**src/rtl/key_level_ctrl.sv**
```systemverilog
// key_level_ctrl: two-key (step / clear) level controller.
// Each key is optionally inverted, synchronised and debounced. A debounced press
// becomes a step or clear event, which updates a 0..MAX_LEVEL counter in bounce
// (ping-pong) or wrap mode. Level, direction, one-hot vector and step strobe are
// all registered.
// Optional build macro: KEY_LED_CTRL_AUTO_REPEAT_EN adds hold-to-repeat on the step key.

// Per-key front end: inversion, 2-flop synchroniser, debouncer, press detect.
module key_level_ctrl_key #(
   parameter int DEBOUNCE_CYCLES = 16,
   parameter int KEY_ACTIVE_LOW  = 0
) (
   input  logic I_clk,
   input  logic I_rst,
   input  logic I_key,
   output logic O_stable,
   output logic O_press
);
   localparam int   DB_W = $clog2(DEBOUNCE_CYCLES + 1);
   localparam logic INV  = (KEY_ACTIVE_LOW != 0);

   logic [1:0]      sync;
   logic [DB_W-1:0] db_cnt;
   logic            stable;
   logic            stable_d;

   // Sync, then require DEBOUNCE_CYCLES consecutive differing samples; the flip
   // happens on the edge where the count would reach DEBOUNCE_CYCLES.
   always_ff @(posedge I_clk) begin
      if (I_rst) begin
         sync     <= '0;
         db_cnt   <= '0;
         stable   <= 1'b0;
         stable_d <= 1'b0;
      end else begin
         sync     <= {sync[0], I_key ^ INV};
         stable_d <= stable;
         if (sync[1] == stable)
            db_cnt <= '0;
         else if (db_cnt == DB_W'(DEBOUNCE_CYCLES - 1)) begin
            stable <= sync[1];
            db_cnt <= '0;
         end else
            db_cnt <= db_cnt + 1'b1;
      end
   end

   assign O_stable = stable;
   assign O_press  = stable & ~stable_d;
endmodule

module key_level_ctrl #(
   parameter int MAX_LEVEL       = 5,
   parameter int DEBOUNCE_CYCLES = 16,
   parameter int KEY_ACTIVE_LOW  = 0,
   parameter int REPEAT_DELAY    = 1000,
   parameter int REPEAT_PERIOD   = 250
) (
   input  logic                           I_clk,
   input  logic                           I_rst,
   input  logic                           I_key_step,
   input  logic                           I_key_clr,
   input  logic                           I_mode,
   output logic [$clog2(MAX_LEVEL+1)-1:0] O_level,
   output logic                           O_dir,
   output logic [MAX_LEVEL:0]             O_onehot,
   output logic                           O_step
);
   localparam int                CNT_W = $clog2(MAX_LEVEL + 1);
   localparam int                OH_W  = MAX_LEVEL + 1;
   localparam logic [CNT_W-1:0]  MAX_L = CNT_W'(MAX_LEVEL);

   // bit 0 = step key, bit 1 = clear key
   logic [1:0] keys_raw;
   logic [1:0] key_stable;
   logic [1:0] key_press;

   assign keys_raw = {I_key_clr, I_key_step};

   for (genvar k = 0; k < 2; k++) begin : g_key
      key_level_ctrl_key #(
         .DEBOUNCE_CYCLES(DEBOUNCE_CYCLES),
         .KEY_ACTIVE_LOW (KEY_ACTIVE_LOW)
      ) u_key (
         .I_clk   (I_clk),
         .I_rst   (I_rst),
         .I_key   (keys_raw[k]),
         .O_stable(key_stable[k]),
         .O_press (key_press[k])
      );
   end

   logic step_ev;
   logic clr_ev;
   logic unused_ok;

   assign clr_ev = key_press[1];

`ifdef KEY_LED_CTRL_AUTO_REPEAT_EN
   localparam int RP_MAX = (REPEAT_DELAY > REPEAT_PERIOD) ? REPEAT_DELAY : REPEAT_PERIOD;
   localparam int RP_W   = $clog2(RP_MAX + 1);

   logic [RP_W-1:0] hold_cnt;
   logic            hold_rpt;
   logic            rpt_ev;

   // hold_cnt is 0 in the press-event cycle; the first repeat waits REPEAT_DELAY,
   // later ones REPEAT_PERIOD (counter restarts at 1 the cycle after a repeat).
   assign rpt_ev = key_stable[0] &&
                   (hold_rpt ? (hold_cnt == RP_W'(REPEAT_PERIOD))
                             : (hold_cnt == RP_W'(REPEAT_DELAY)));

   // Hold counter runs only while the step key is debounced-high.
   always_ff @(posedge I_clk) begin
      if (I_rst || !key_stable[0]) begin
         hold_cnt <= '0;
         hold_rpt <= 1'b0;
      end else if (rpt_ev) begin
         hold_cnt <= RP_W'(1);
         hold_rpt <= 1'b1;
      end else
         hold_cnt <= hold_cnt + 1'b1;
   end

   assign step_ev   = key_press[0] | rpt_ev;
   assign unused_ok = key_stable[1];
`else
   assign step_ev   = key_press[0];
   assign unused_ok = ^{32'(REPEAT_DELAY), 32'(REPEAT_PERIOD), key_stable};
`endif

   logic [CNT_W-1:0] lvl_nxt;
   logic             dir_nxt;
   logic             upd;

   // Next level/dir; clear has priority over step, mode is sampled per event.
   always_comb begin
      lvl_nxt = O_level;
      dir_nxt = O_dir;
      upd     = 1'b0;
      if (clr_ev) begin
         lvl_nxt = '0;
         dir_nxt = 1'b1;
         upd     = 1'b1;
      end else if (step_ev) begin
         upd = 1'b1;
         if (O_level > MAX_L) begin
            lvl_nxt = '0;
            dir_nxt = 1'b1;
         end else if (I_mode) begin
            lvl_nxt = (O_level == MAX_L) ? '0 : O_level + 1'b1;
            dir_nxt = 1'b1;
         end else if (O_dir) begin
            if (O_level == MAX_L) begin
               lvl_nxt = MAX_L - 1'b1;
               dir_nxt = 1'b0;
            end else
               lvl_nxt = O_level + 1'b1;
         end else begin
            if (O_level == '0) begin
               lvl_nxt = CNT_W'(1);
               dir_nxt = 1'b1;
            end else
               lvl_nxt = O_level - 1'b1;
         end
      end
   end

   // Output registers; one-hot is registered alongside the binary level.
   always_ff @(posedge I_clk) begin
      if (I_rst) begin
         O_level  <= '0;
         O_dir    <= 1'b1;
         O_onehot <= OH_W'(1);
         O_step   <= 1'b0;
      end else begin
         O_level  <= lvl_nxt;
         O_dir    <= dir_nxt;
         O_onehot <= OH_W'(1) << lvl_nxt;
         O_step   <= upd;
      end
   end
endmodule

```
**config.mk**
```make
export PLATFORM = asap7
export DESIGN_NAME = key_level_ctrl
export DESIGN_NICKNAME = d
export VERILOG_FILES = /design/src/rtl/key_level_ctrl.sv
export SDC_FILE = /design/constraint.sdc
export NUM_CORES = 1
export LEC_CHECK = 0
export BUFFER_PORTS_ARGS = -buffer_cell BUFx2_ASAP7_75t_R
export CAP_MARGIN = 40
export CORE_UTILIZATION = 40
export CORNER = TC
export CTS_BUF_LIST = BUFx8_ASAP7_75t_R
export CTS_CLUSTER_SIZE = 25
export DETAILED_ROUTE_END_ITERATION = 16
export GPL_TIMING_DRIVEN = 1
export SYNTH_ARGS = -nofsm -noshare
export SYNTH_HDL_FRONTEND = slang
export SYNTH_SLANG_ARGS = --single-unit
```
**constraint.sdc**
```tcl
# times in ps, capacitances in fF
create_clock -name I_clk -period 442 [get_ports I_clk]
set_clock_uncertainty 15 [all_clocks]
set_input_delay 22.1 -clock I_clk [delete_from_list [all_inputs] [get_ports I_clk]]
set_output_delay 22.1 -clock I_clk [all_outputs]
set_load 2 [all_outputs]
```
# == Word level (Yosys, flattened, before mapping) ==
# Index checks and enable logic that the tools add are counted.
# op_classes
addsub,4
order_cmp,1
n_eq_ne,5
shifts,1
mux,15
bitwise,6
reduce_logical,6
# op_table
op,count
$mux 3,8
$add 5x1->5 const B,2
$eq 5x4->1 const B,2
$mux 1,7
$reduce_or 3->1,2
$shl 1x3->6 const A,1
$not 1->1,4
$reduce_and 2->1,2
$add 3x1->3 const B,1
$eq 3x3->1 const B,1
$gt 3x3->1 const B,1
$logic_not 3->1,1
$sub 3x1->3 const B,1
$and 1x1->1,2
$eq 1x1->1,2
$reduce_or 2->1,1
# word_totals
regBits,29
in_bits,5
elab_cells,50

# == Logic depth before layout (Yosys ltp) ==
# Gate-level depths: netlist of the first run.
# depth
depth_word,8
ltp_mapped,6
ltp_nobuf,5

# == Cells and area by module ==
# Synthesis of the first run repeated with hierarchy kept, for this count alone.
# unflattened
cells_unflattened,134
area_unflattened_um2,18.196
# by_module_without_submodules
module,n_inst,cells_each,area_each_um2,seq_area_each_um2
key_level_ctrl_key,2,31,4.651,2.624
key_level_ctrl,1,72,8.894,3.208

# == Worst setup path before layout of the first run ==
# No wires, ideal clock.
# synth_path
path_kind,reg2reg
startpoint,register g_key[0].u_key.stable
endpoint,register O_onehot[4]
t_arrival_ps,218.5
path_slack_ps,188.0
stages_incl_launch_ff,6
n_path_buf,0
synth_period_minus_slack_ps,254.0
cell_sequence,DFFHQNx1 -> INVx1 -> OA211x2 -> AOI221x1 -> AO21x1 -> AND4x2
# synth_between
elab_chain_len,4
# synth_lines
item,line,rtl
start: declaration,24,logic stable;
start signal: assignment,41,stable <= sync[1];
$and 1x1->1,49,assign O_press = stable & ~stable_d;
$mux 3,145,end else if (step_ev) begin
$mux 3,141,if (clr_ev) begin
$shl 1x3->6,179,O_onehot <= OH_W'(1) << lvl_nxt;
end signal: assignment,179,
end: declaration,66,"output logic [MAX_LEVEL:0] O_onehot,"
# No other way between the ends.
# A chain may end at the register's enable or synchronous reset.

# == Final worst setup path of the first run ==
# layout_path
startpoint,register O_level[2]
endpoint,register O_onehot[4]
# layout_between
elab_chain_len,8
elab_cells_between_ends,14
# layout_lines
item,line,rtl
start: declaration,64,"output logic [$clog2(MAX_LEVEL+1)-1:0] O_level,"
start signal: assignment,177,O_level <= lvl_nxt;
$sub 3x1->3 (tied with other cells),164,lvl_nxt = O_level - 1'b1;
$mux 3 (on tied branches),"160, 154",
$mux 3,153,end else if (O_dir) begin
$mux 3,150,end else if (I_mode) begin
$mux 3,147,if (O_level > MAX_L) begin
$mux 3 *,145,
$mux 3 *,141,
$shl 1x3->6 *,179,
# Mark *: on every way between the ends. The rest lies on a longest branch, timed or not.

==> flow_summary.json, run 1 <==
{
  "status": "complete, no violations",
  "cts_root_buf": "BUFx8",
  "drv_slew": 0,
  "final_layout_size_suffix_gt1_frac": 0.378,
  "comb_power_share": 0.060,
  "yosysMostFrequentCell": "DFFHQNx1",
  "holdPathStages": 3,
  "die_w_um": 8.76,
  "ys_seq_elements": 29,
  "cp-start-kind": "flop",
  "path_class": "flop to flop",
  "synthArstFlopShare": 0,
  "rsz0062_at_grt": "false",
  "min_to": "g_key[1].u_key.O_stable",
  "crit_path_top_delay_cell": "DFFHQNx1",
  "setup_ws_ps": 163,
  "endpoint_kind": "flop",
  "worstMarginPinSlew_ps": 97.1,
  "initial_core_util": 0.421,
  "fin_crit_ps": 279,
  "slew_headroom": 0.696,
  "max-cap-violations": 0,
  "clkLatencyLatePin_ps": 46,
  "nets": 161,
  "hold_path_class": "primary input to flop",
  "syn_inst": 134,
  "fillers": 219,
  "ff2ff_setup_slack_ps": 163,
  "place_ws_ps": 162,
  "wl_per_cell_um": 1.33,
  "yosysWarnings": 1,
  "timing.rr.end": "O_onehot[4]",
  "grt.total_usage": 0.0483,
  "setup_viol": 0,
  "die_h_um": 8.76,
  "hold_viol": 0,
  "gr-usage-m2": 0.0911,
  "cts.sinks": 29,
  "first_iter_violations": 5,
  "ys_types": 28,
  "cp_max_fo": 9,
  "path_buf_inv": 0,
  "clk_pin_slew_worst_paths_ps": 13,
  "p_sw_frac": 0.197,
  "m3_usage": 0.0966,
  "yosysSeqAreaShare": 0.463,
  "drc": 0,
  "n_antenna_cell": 0,
  "grt_pass1_vias": 1144,
  "overflow": 0,
  "cts_buffers": 5,
  "m4_usage": 0.0273,
  "synth_common_cells": "DFFHQNx1, AND3x1, INVx1",
  "routed_wl_um": 272,
  "min_from": "I_rst",
  "finalCritPeriodShare": 0.631,
  "hold_ws_ps": 2.59,
  "grt_max_degree": 12,
  "crit_family": "simple AND/OR/NAND/NOR gates",
  "powerDensity_nw_per_um2": 7560,
  "fin_util": 0.499,
  "grt_pass1_wl_um": 473,
  "crit_required_ps": 461,
  "clk_path_buf_depth": 2,
  "via_count": 1158,
  "final_antenna_net_count": 0,
  "timing.setup.tns_ps": 0,
  "synth_nets": 139,
  "rows": 24,
  "synth_area_leaders": "DFFHQNx1, AND3x1, AND2x2, OR3x1, XOR2x2",
  "seq_power_share": 0.498,
  "netSwitchingPower_mw": 0.0322,
  "crit_arrival_ps": 298,
  "ys.flop_type": "DFFHQNx1",
  "busiest_layer": "M3",
  "reg2reg_from": "O_level[2]",
  "dp_hpwl_um": 210,
  "synthToLayoutAreaGrowth_pct": 18.4,
  "rr_worst_depth": 5,
  "vias_per_cell": 5.68,
  "io_pins": 16,
  "cts_tree": "built",
  "die_area_um2": 76.7,
  "firstDrtPassIters": 2,
  "gp_congestion": 0.508,
  "peakVddDrop_mv": 2.03,
  "max_stage_delay_ps": 88,
  "synth_top_area_share": 0.463,
  "p_int_mw": 0.131,
  "yosysTopAreaCell": "DFFHQNx1",
  "p_leak_nw": 20.4,
  "htreeDepth": 2,
  "p_clk_frac": 0.442,
  "coreArea_um2": 43.4,
  "cts_resized": 0,
  "path_cells": "NOR2x1 -> OR3x1 -> OR4x1 -> NAND2x1 -> AND4x2",
  "synth_area_um2": 18.3,
  "fmax_mhz": 3580,
  "synth.avg_cell_area_um2": 0.136,
  "portBuffers": 15
}
registers in the layout, indices dropped and copies added, names as in the netlist:
register / count
g_key.u_key.sync: 4
g_key.u_key.stable_d: 2
g_key.u_key.O_stable: 2
O_onehot: 6
O_dir: 1
g_key.u_key.db_cnt: 10
O_level: 3
O_step: 1
cells by family after synthesis:
family,after synthesis,share of synthesized area
compound gates,24,0.148
simple gates,54,0.268
flops,29,0.463
xor+xnor,4,0.0351
buf+inv,23,0.0862
through the flow:
| stage | area [µm²] | instances | power (mW) |
|---|---|---|---|
| floorplan | 18.3 | 134 | 0.0914 |
| finish | 21.6 | 204 | 0.164 |
| detailed placement | 20.2 | 192 | 0.0928 |
| global route | 21.6 | 204 | 0.167 |
| CTS | 21.6 | 204 | 0.165 |
| global placement | 20.2 | 192 | 0.0928 |
layout make-up:
cell class,instances,area (µm²),share of cell area
multi-input combinational,82,8.24,0.381
timing repair buffer,20,1.46,0.0674
clock buffer,6,1.05,0.0485
tap,48,1.40,0.0647
inverter,18,0.991,0.0458
clock inverter,1,0.0437,0.00202
sequential,29,8.46,0.391
layer usage:
layer | routed length (µm) | vias to the layer above
M7 | 0 | -
M4 | 26 | 12
M5 | 10 | 0
M3 | 135 | 64
M2 | 100 | 595
M1 | - | 487
M6 | 0 | 0
worst register-to-register path: stages (launching register included):
cell and delay [ps]:
DFFHQNx1 88, NOR2x1 30, OR3x1 37, OR4x1 42, NAND2x1 20, AND4x2 36
cell usage in the layout, fill, tap and decap left out, types with 2 or more instances in the layout:
master    netlist  layout
BUFx2           2      20
OR3x1           8       8
AND3x2          3       3
AO21x1          6       6
AND3x1         14      14
BUFx8           0       6
OAI21x1         4       4
OR2x2           2       2
INVx1          14      15
OA21x2          4       4
XOR2x2          4       4
OA211x2         3       3
AND2x2          9       9
AOI21x1         3       3
DFFHQNx1       29      29
NAND2x1         7       7
NOR2x1          7       7
INVx4           2       2
worst max path at each step:
| stage | from | to | slack [ps] | cells past startpoint |
|---|---|---|---|---|
| 6_report | O_level[2] | O_onehot[4] | 163 | 5 |
| 3_5_place_dp | O_level[2] | O_onehot[4] | 162 | 5 |
| 4_1_cts | O_level[2] | O_onehot[4] | 164 | 5 |
| 3_3_place_gp | O_level[2] | O_onehot[4] | 166 | 5 |
| 2_1_floorplan | g_key[0].u_key.O_stable | O_onehot[4] | 188 | 5 |
| 5_1_grt | O_level[2] | O_onehot[4] | 158 | 5 |
power by group through the flow:
| stage | Sequential, mW | Combinational, mW | Clock [mW] |
|---|---|---|---|
| 2_1_floorplan | 0.0829 | 0.00848 | 0 |
| 3_3_place_gp | 0.0836 | 0.00913 | 0 |
| 3_5_place_dp | 0.0836 | 0.00915 | 0 |
| 4_1_cts | 0.0815 | 0.00991 | 0.0731 |
| 5_1_grt | 0.0815 | 0.0104 | 0.0750 |
| 6_report | 0.0815 | 0.00985 | 0.0723 |
what timing repair did:
action                    4_1_cts  5_1_grt
setup buffers                   0        0
hold buffers                    5        0
hold endpoints to repair        9        0
No activity file was read; power rests on OpenSTA's default activity.
==> inputs of run 2 (changes only) <==
==> constraint.sdc (replaced) <==
# times in ps, capacitances in fF
create_clock -name I_clk -period 260 [get_ports I_clk]
set_clock_uncertainty 15 [all_clocks]
set_input_delay 13 -clock I_clk [delete_from_list [all_inputs] [get_ports I_clk]]
set_output_delay 13 -clock I_clk [all_outputs]
set_load 2 [all_outputs]
==> run 2 against run 1 <==
Utilization increased by 3.0 points. Combinational power increased by 94%. Worst setup slack got worse by 160 ps. Register-to-register slack got worse by 160 ps. Count of clock-buffer cells in the layout unchanged. Wire length decreased by 1.8%. Maximum frequency increased by 8.2%. Die area unchanged. Sequential power increased by 69%. Sequential cell count unchanged.
==> flow_summary.json, run 2 (synthesis gave the netlist of run 1 again) <==
{
  "status": "complete, no violations",
  "grt_pass1_wl_um": 475,
  "die_area_um2": 76.7,
  "max-cap-violations": 0,
  "clk_pin_slew_worst_paths_ps": 13,
  "routed_wl_um": 267,
  "cts_tree": "built",
  "fmax_mhz": 3880,
  "firstDrtPassIters": 5,
  "crit_arrival_ps": 284,
  "p_leak_nw": 23.1,
  "finalCritPeriodShare": 0.992,
  "final_cell_mix": "DFFHQNx1, BUFx2, INVx1",
  "stdcell_count": 215,
  "via_count": 1169,
  "crit_required_ps": 286,
  "die_w_um": 8.76,
  "gp_congestion": 0.483,
  "hold_viol": 0,
  "die_h_um": 8.76,
  "overflow": 0,
  "dp_hpwl_um": 211,
  "io_pins": 16,
  "nets": 172,
  "final_antenna_net_count": 0,
  "place_inst": 200,
  "fillers": 241,
  "multi_input_area_um2": 8.41,
  "drv_slew": 0,
  "timing.setup.tns_ps": 0,
  "largest_reg_flops": 10,
  "hold_path_class": "primary input to flop",
  "cts.sinks": 29,
  "grt.total_usage": 0.0475,
  "portBuffers": 15,
  "path_class": "flop to flop",
  "powerDensity_nw_per_um2": 12200,
  "clk_path_buf_depth": 2,
  "cts_buffers": 5,
  "wl_per_cell_um": 1.24,
  "fin_crit_ps": 258,
  "cts_root_buf": "BUFx8",
  "peakVddDrop_mv": 3.07,
  "endpoint_kind": "flop",
  "grt_max_degree": 12,
  "coreArea_um2": 43.4,
  "layout_commonest_cell": "DFFHQNx1",
  "clkLatencyLatePin_ps": 46,
  "final_layout_size_suffix_gt1_frac": 0.425,
  "rows": 24,
  "rsz0062_at_grt": "true",
  "fin_util": 0.528,
  "drc": 0,
  "vias_per_cell": 5.44,
  "top_register": "g_key.u_key.db_cnt",
  "initial_core_util": 0.421,
  "grt_pass1_vias": 1183,
  "slew_headroom": 0.771,
  "htreeDepth": 2,
  "worstMarginPinSlew_ps": 73.3,
  "cp-start-kind": "flop",
  "first_iter_violations": 25,
  "synthToLayoutAreaGrowth_pct": 25.5,
  "cp_max_fo": 6,
  "n_antenna_cell": 0,
  "setup_viol": 0,
  "register_area_um2": 8.46,
  "reg_top3": "g_key.u_key.db_cnt: 10 flops, O_onehot: 6 flops, g_key.u_key.sync: 4 flops"
}
run 2: cell types whose count changed in the layout (fill, tap and decap cells not counted), sizes merged:
cell  delta
BUF     +11
run 2: where the power goes:
group          total [mW]  internal, mW  switching [mW]
registers           0.138         0.136         0.00178
logic              0.0191       0.00990         0.00916
clock network       0.122        0.0786          0.0433
run 2: worst max-delay path, cell delays in order, from the launching register on:
cell      delay (ps)
DFFHQNx1          71
BUFx3             35
INVx4              9
AND5x2            31
AOI221x1          21
OA211x2           46
AO21x2            24
run 2: final timing paths:
| check | slack, ps | from | cells past startpoint | endpoint |
|---|---|---|---|---|
| hold reg to reg | 34 | g_key[1].u_key.sync[0] | 1 | g_key[1].u_key.sync[1] |
| hold / removal | 4 | I_rst | 4 | O_level[2] |
| setup reg to reg | 2 | O_level[1] | 6 | O_onehot[0] |
| setup / recovery | 2 | O_level[1] | 6 | O_onehot[0] |
run 2: metrics by stage:
step                      total power, mW  hold WS [ps]  setup WS (ps)  cell area, µm²
after global routing                0.286          4.83          -2.28            22.9
after CTS                           0.281          3.82          0.435            22.9
after detailed placement            0.159          21.0          -4.01            21.0
after global placement              0.159          20.6          -4.38            21.0
final                               0.279          3.54           2.03            22.9
after floorplan                     0.155          4.05           5.99            18.3
run 2: final cells by class:
class                   instances  share of cell area
repair buffers                 31               0.112
inverters                      18              0.0433
multi-input cells              82               0.367
clock inverters                 1             0.00191
clock buffers                   6              0.0458
flip-flops and latches         29               0.369
well taps                      48              0.0611
run 2: repair_timing:
item                       4_1_cts  5_1_grt
hold endpoints to repair         9        0
gates resized for setup          1        0
setup endpoints to repair        3        6
pin swaps                        3        5
setup buffers                    2        0
hold buffers                     7        0
run 2: layer usage:
| metal | global-route usage | routed length [µm] |
|---|---|---|
| M6 | 0 | 0 |
| M2 | 0.0988 | 113 |
| M5 | 0.0236 | 9 |
| M7 | 0 | 0 |
| M3 | 0.0908 | 128 |
| M4 | 0.0198 | 15 |
==> inputs of run 3 (changes only) <==
--- a/config.mk
+++ b/config.mk
@@ -7,12 +7,13 @@
 export LEC_CHECK = 0
 export BUFFER_PORTS_ARGS = -buffer_cell BUFx2_ASAP7_75t_R
 export CAP_MARGIN = 40
-export CORE_UTILIZATION = 40
+export CORE_UTILIZATION = 59
 export CORNER = TC
 export CTS_BUF_LIST = BUFx8_ASAP7_75t_R
 export CTS_CLUSTER_SIZE = 25
 export DETAILED_ROUTE_END_ITERATION = 16
 export GPL_TIMING_DRIVEN = 1
+export PLACE_DENSITY_LB_ADDON = 0.3
 export SYNTH_ARGS = -nofsm -noshare
 export SYNTH_HDL_FRONTEND = slang
 export SYNTH_SLANG_ARGS = --single-unit
==> run 3 against run 2 <==
Combinational power is essentially flat. Clock power grew 5%. Sequential share of layout area grew 1.3 points. Utilization grew 22 points. Critical endpoint is now O_onehot[4]. Wire length grew 5.6%. Non-clock buffer count shrank 5. Maximum frequency grew 2.2%. Highest routed layer unchanged. Design area shrank 3.3%.
==> flow_summary.json, run 3 (synthesis gave the netlist of run 1 again) <==
{
  "p_int_mw": 0.226,
  "ff2ff_setup_slack_ps": 8,
  "fin_util": 0.745,
  "routed_wl_um": 282,
  "total_power_mw": 0.285,
  "die_area_um2": 57.2,
  "drv_slew": 0,
  "cts_buffers": 5,
  "finalCritPeriodShare": 0.971,
  "netSwitchingPower_mw": 0.0588,
  "min_from": "I_key_step",
  "powerDensity_nw_per_um2": 12800,
  "first_iter_violations": 4,
  "stdcell_count": 203,
  "coreArea_um2": 29.7,
  "dp_hpwl_um": 209,
  "final_layout_size_suffix_gt1_frac": 0.405,
  "reg_top3": "g_key.u_key.db_cnt: 10 flops, O_onehot: 6 flops, g_key.u_key.sync: 4 flops",
  "crit_required_ps": 279,
  "clk_path_buf_depth": 2,
  "gp_congestion": 0.504,
  "p_leak_nw": 22.2,
  "rows": 20,
  "p_clk_frac": 0.450,
  "max_stage_delay_ps": 54,
  "final_cell_mix": "DFFHQNx1, BUFx2, INVx1",
  "overflow": 0,
  "timing.rr.end": "O_onehot[4]",
  "cp-start-kind": "flop",
  "timing.setup.tns_ps": 0,
  "die_w_um": 7.56,
  "comb_power_share": 0.068,
  "place_inst": 189,
  "path_class": "flop to flop",
  "setup_ws_ps": 7.57,
  "via_count": 1175,
  "crit_arrival_ps": 272,
  "io_pins": 16,
  "firstDrtPassIters": 2,
  "grt.total_usage": 0.0651,
  "die_h_um": 7.56,
  "cp_max_fo": 9,
  "cts_tree": "built",
  "rsz0062_at_grt": "false",
  "vias_per_cell": 5.79,
  "synthToLayoutAreaGrowth_pct": 21.3,
  "status": "complete, no violations",
  "grt_pass1_wl_um": 477,
  "cts_root_buf": "BUFx8",
  "top_register": "g_key.u_key.db_cnt",
  "reg2reg_from": "O_level[1]",
  "portBuffers": 15,
  "final_antenna_net_count": 0,
  "wl_per_cell_um": 1.39,
  "setup_viol": 0,
  "cts.sinks": 29,
  "peakVddDrop_mv": 7.60,
  "fin_crit_ps": 252,
  "crit_path_top_delay_cell": "DFFHQNx1",
  "layout_commonest_cell": "DFFHQNx1",
  "seq_power_share": 0.482,
  "slew_headroom": 0.764,
  "n_antenna_cell": 0,
  "rr_worst_depth": 6,
  "clk_pin_slew_worst_paths_ps": 13,
  "clkLatencyLatePin_ps": 46,
  "nets": 167,
  "worstMarginPinSlew_ps": 75.4,
  "place_ws_ps": 4.63,
  "path_cells": "BUFx6f -> NOR2x1 -> OA211x2 -> OR4x1 -> NAND2x1 -> AND4x2",
  "grt_max_degree": 12,
  "hold_path_class": "primary input to flop",
  "grt_pass1_vias": 1157,
  "min_to": "g_key[0].u_key.sync[0]",
  "largest_reg_flops": 10,
  "p_sw_frac": 0.207,
  "htreeDepth": 2,
  "drc": 0,
  "hold_viol": 0,
  "fmax_mhz": 3960,
  "max-cap-violations": 0,
  "initial_core_util": 0.614,
  "holdPathStages": 4,
  "endpoint_kind": "flop"
}
run 3: critical path: cells and delay by family (launching register included):
family                 cells  cell delay (ps)
buffers and inverters      1               25
AND/OR/NAND/NOR            4              112
AO/OA/AOI/OAI              1               34
flip-flops                 1               54
run 3: timing repair:
action / 4_1_cts / 5_1_grt
endpoints found under the hold margin: 9 / 0
resized for setup: 0 / 0
hold buffers: 6 / 0
setup buffers: 0 / 0
run 3: final cells by class:
cell class / instances / area (µm²)
clock buffers: 6 / 1.05
clock inverters: 2 / 0.117
well taps: 40 / 1.17
repair buffers: 26 / 2.14
flip-flops and latches: 29 / 8.46
fillers: 147 / 7.58
multi-input cells: 82 / 8.24
inverters: 18 / 0.991
run 3: through the flow:
step                area (µm²)  hold slack, ps
floorplan                 18.3            4.05
global placement          20.6            20.6
detailed placement        20.6            20.8
CTS                       22.2            4.32
global route              22.2            4.34
finish                    22.2            5.08
run 3: power groups by stage:
stage / Sequential, mW / Clock, mW / Combinational (mW)
6_report: 0.137 / 0.128 / 0.0194
3_5_place_dp: 0.141 / 0 / 0.0177
2_1_floorplan: 0.141 / 0 / 0.0144
4_1_cts: 0.137 / 0.129 / 0.0194
3_3_place_gp: 0.141 / 0 / 0.0174
5_1_grt: 0.137 / 0.133 / 0.0202
run 3: how the worst max path moves through the flow:
stage                            startpoint     endpoint  cells after the start
floorplan           g_key[0].u_key.O_stable  O_onehot[4]                      5
global placement                 O_level[2]  O_onehot[4]                      6
detailed placement               O_level[2]  O_onehot[4]                      6
CTS                              O_level[1]  O_onehot[4]                      6
global route                     O_level[2]  O_onehot[4]                      6
finish                           O_level[1]  O_onehot[4]                      6
run 3: routing by layer:
layer  vias to the layer above  wire, µm  global-route usage
M1                         500         -                   -
M2                         618        98               0.120
M3                          45       151               0.136
M4                          12        22              0.0342
M5                           0        10              0.0284
M6                           0         0                   0
M7                           -         0                   0
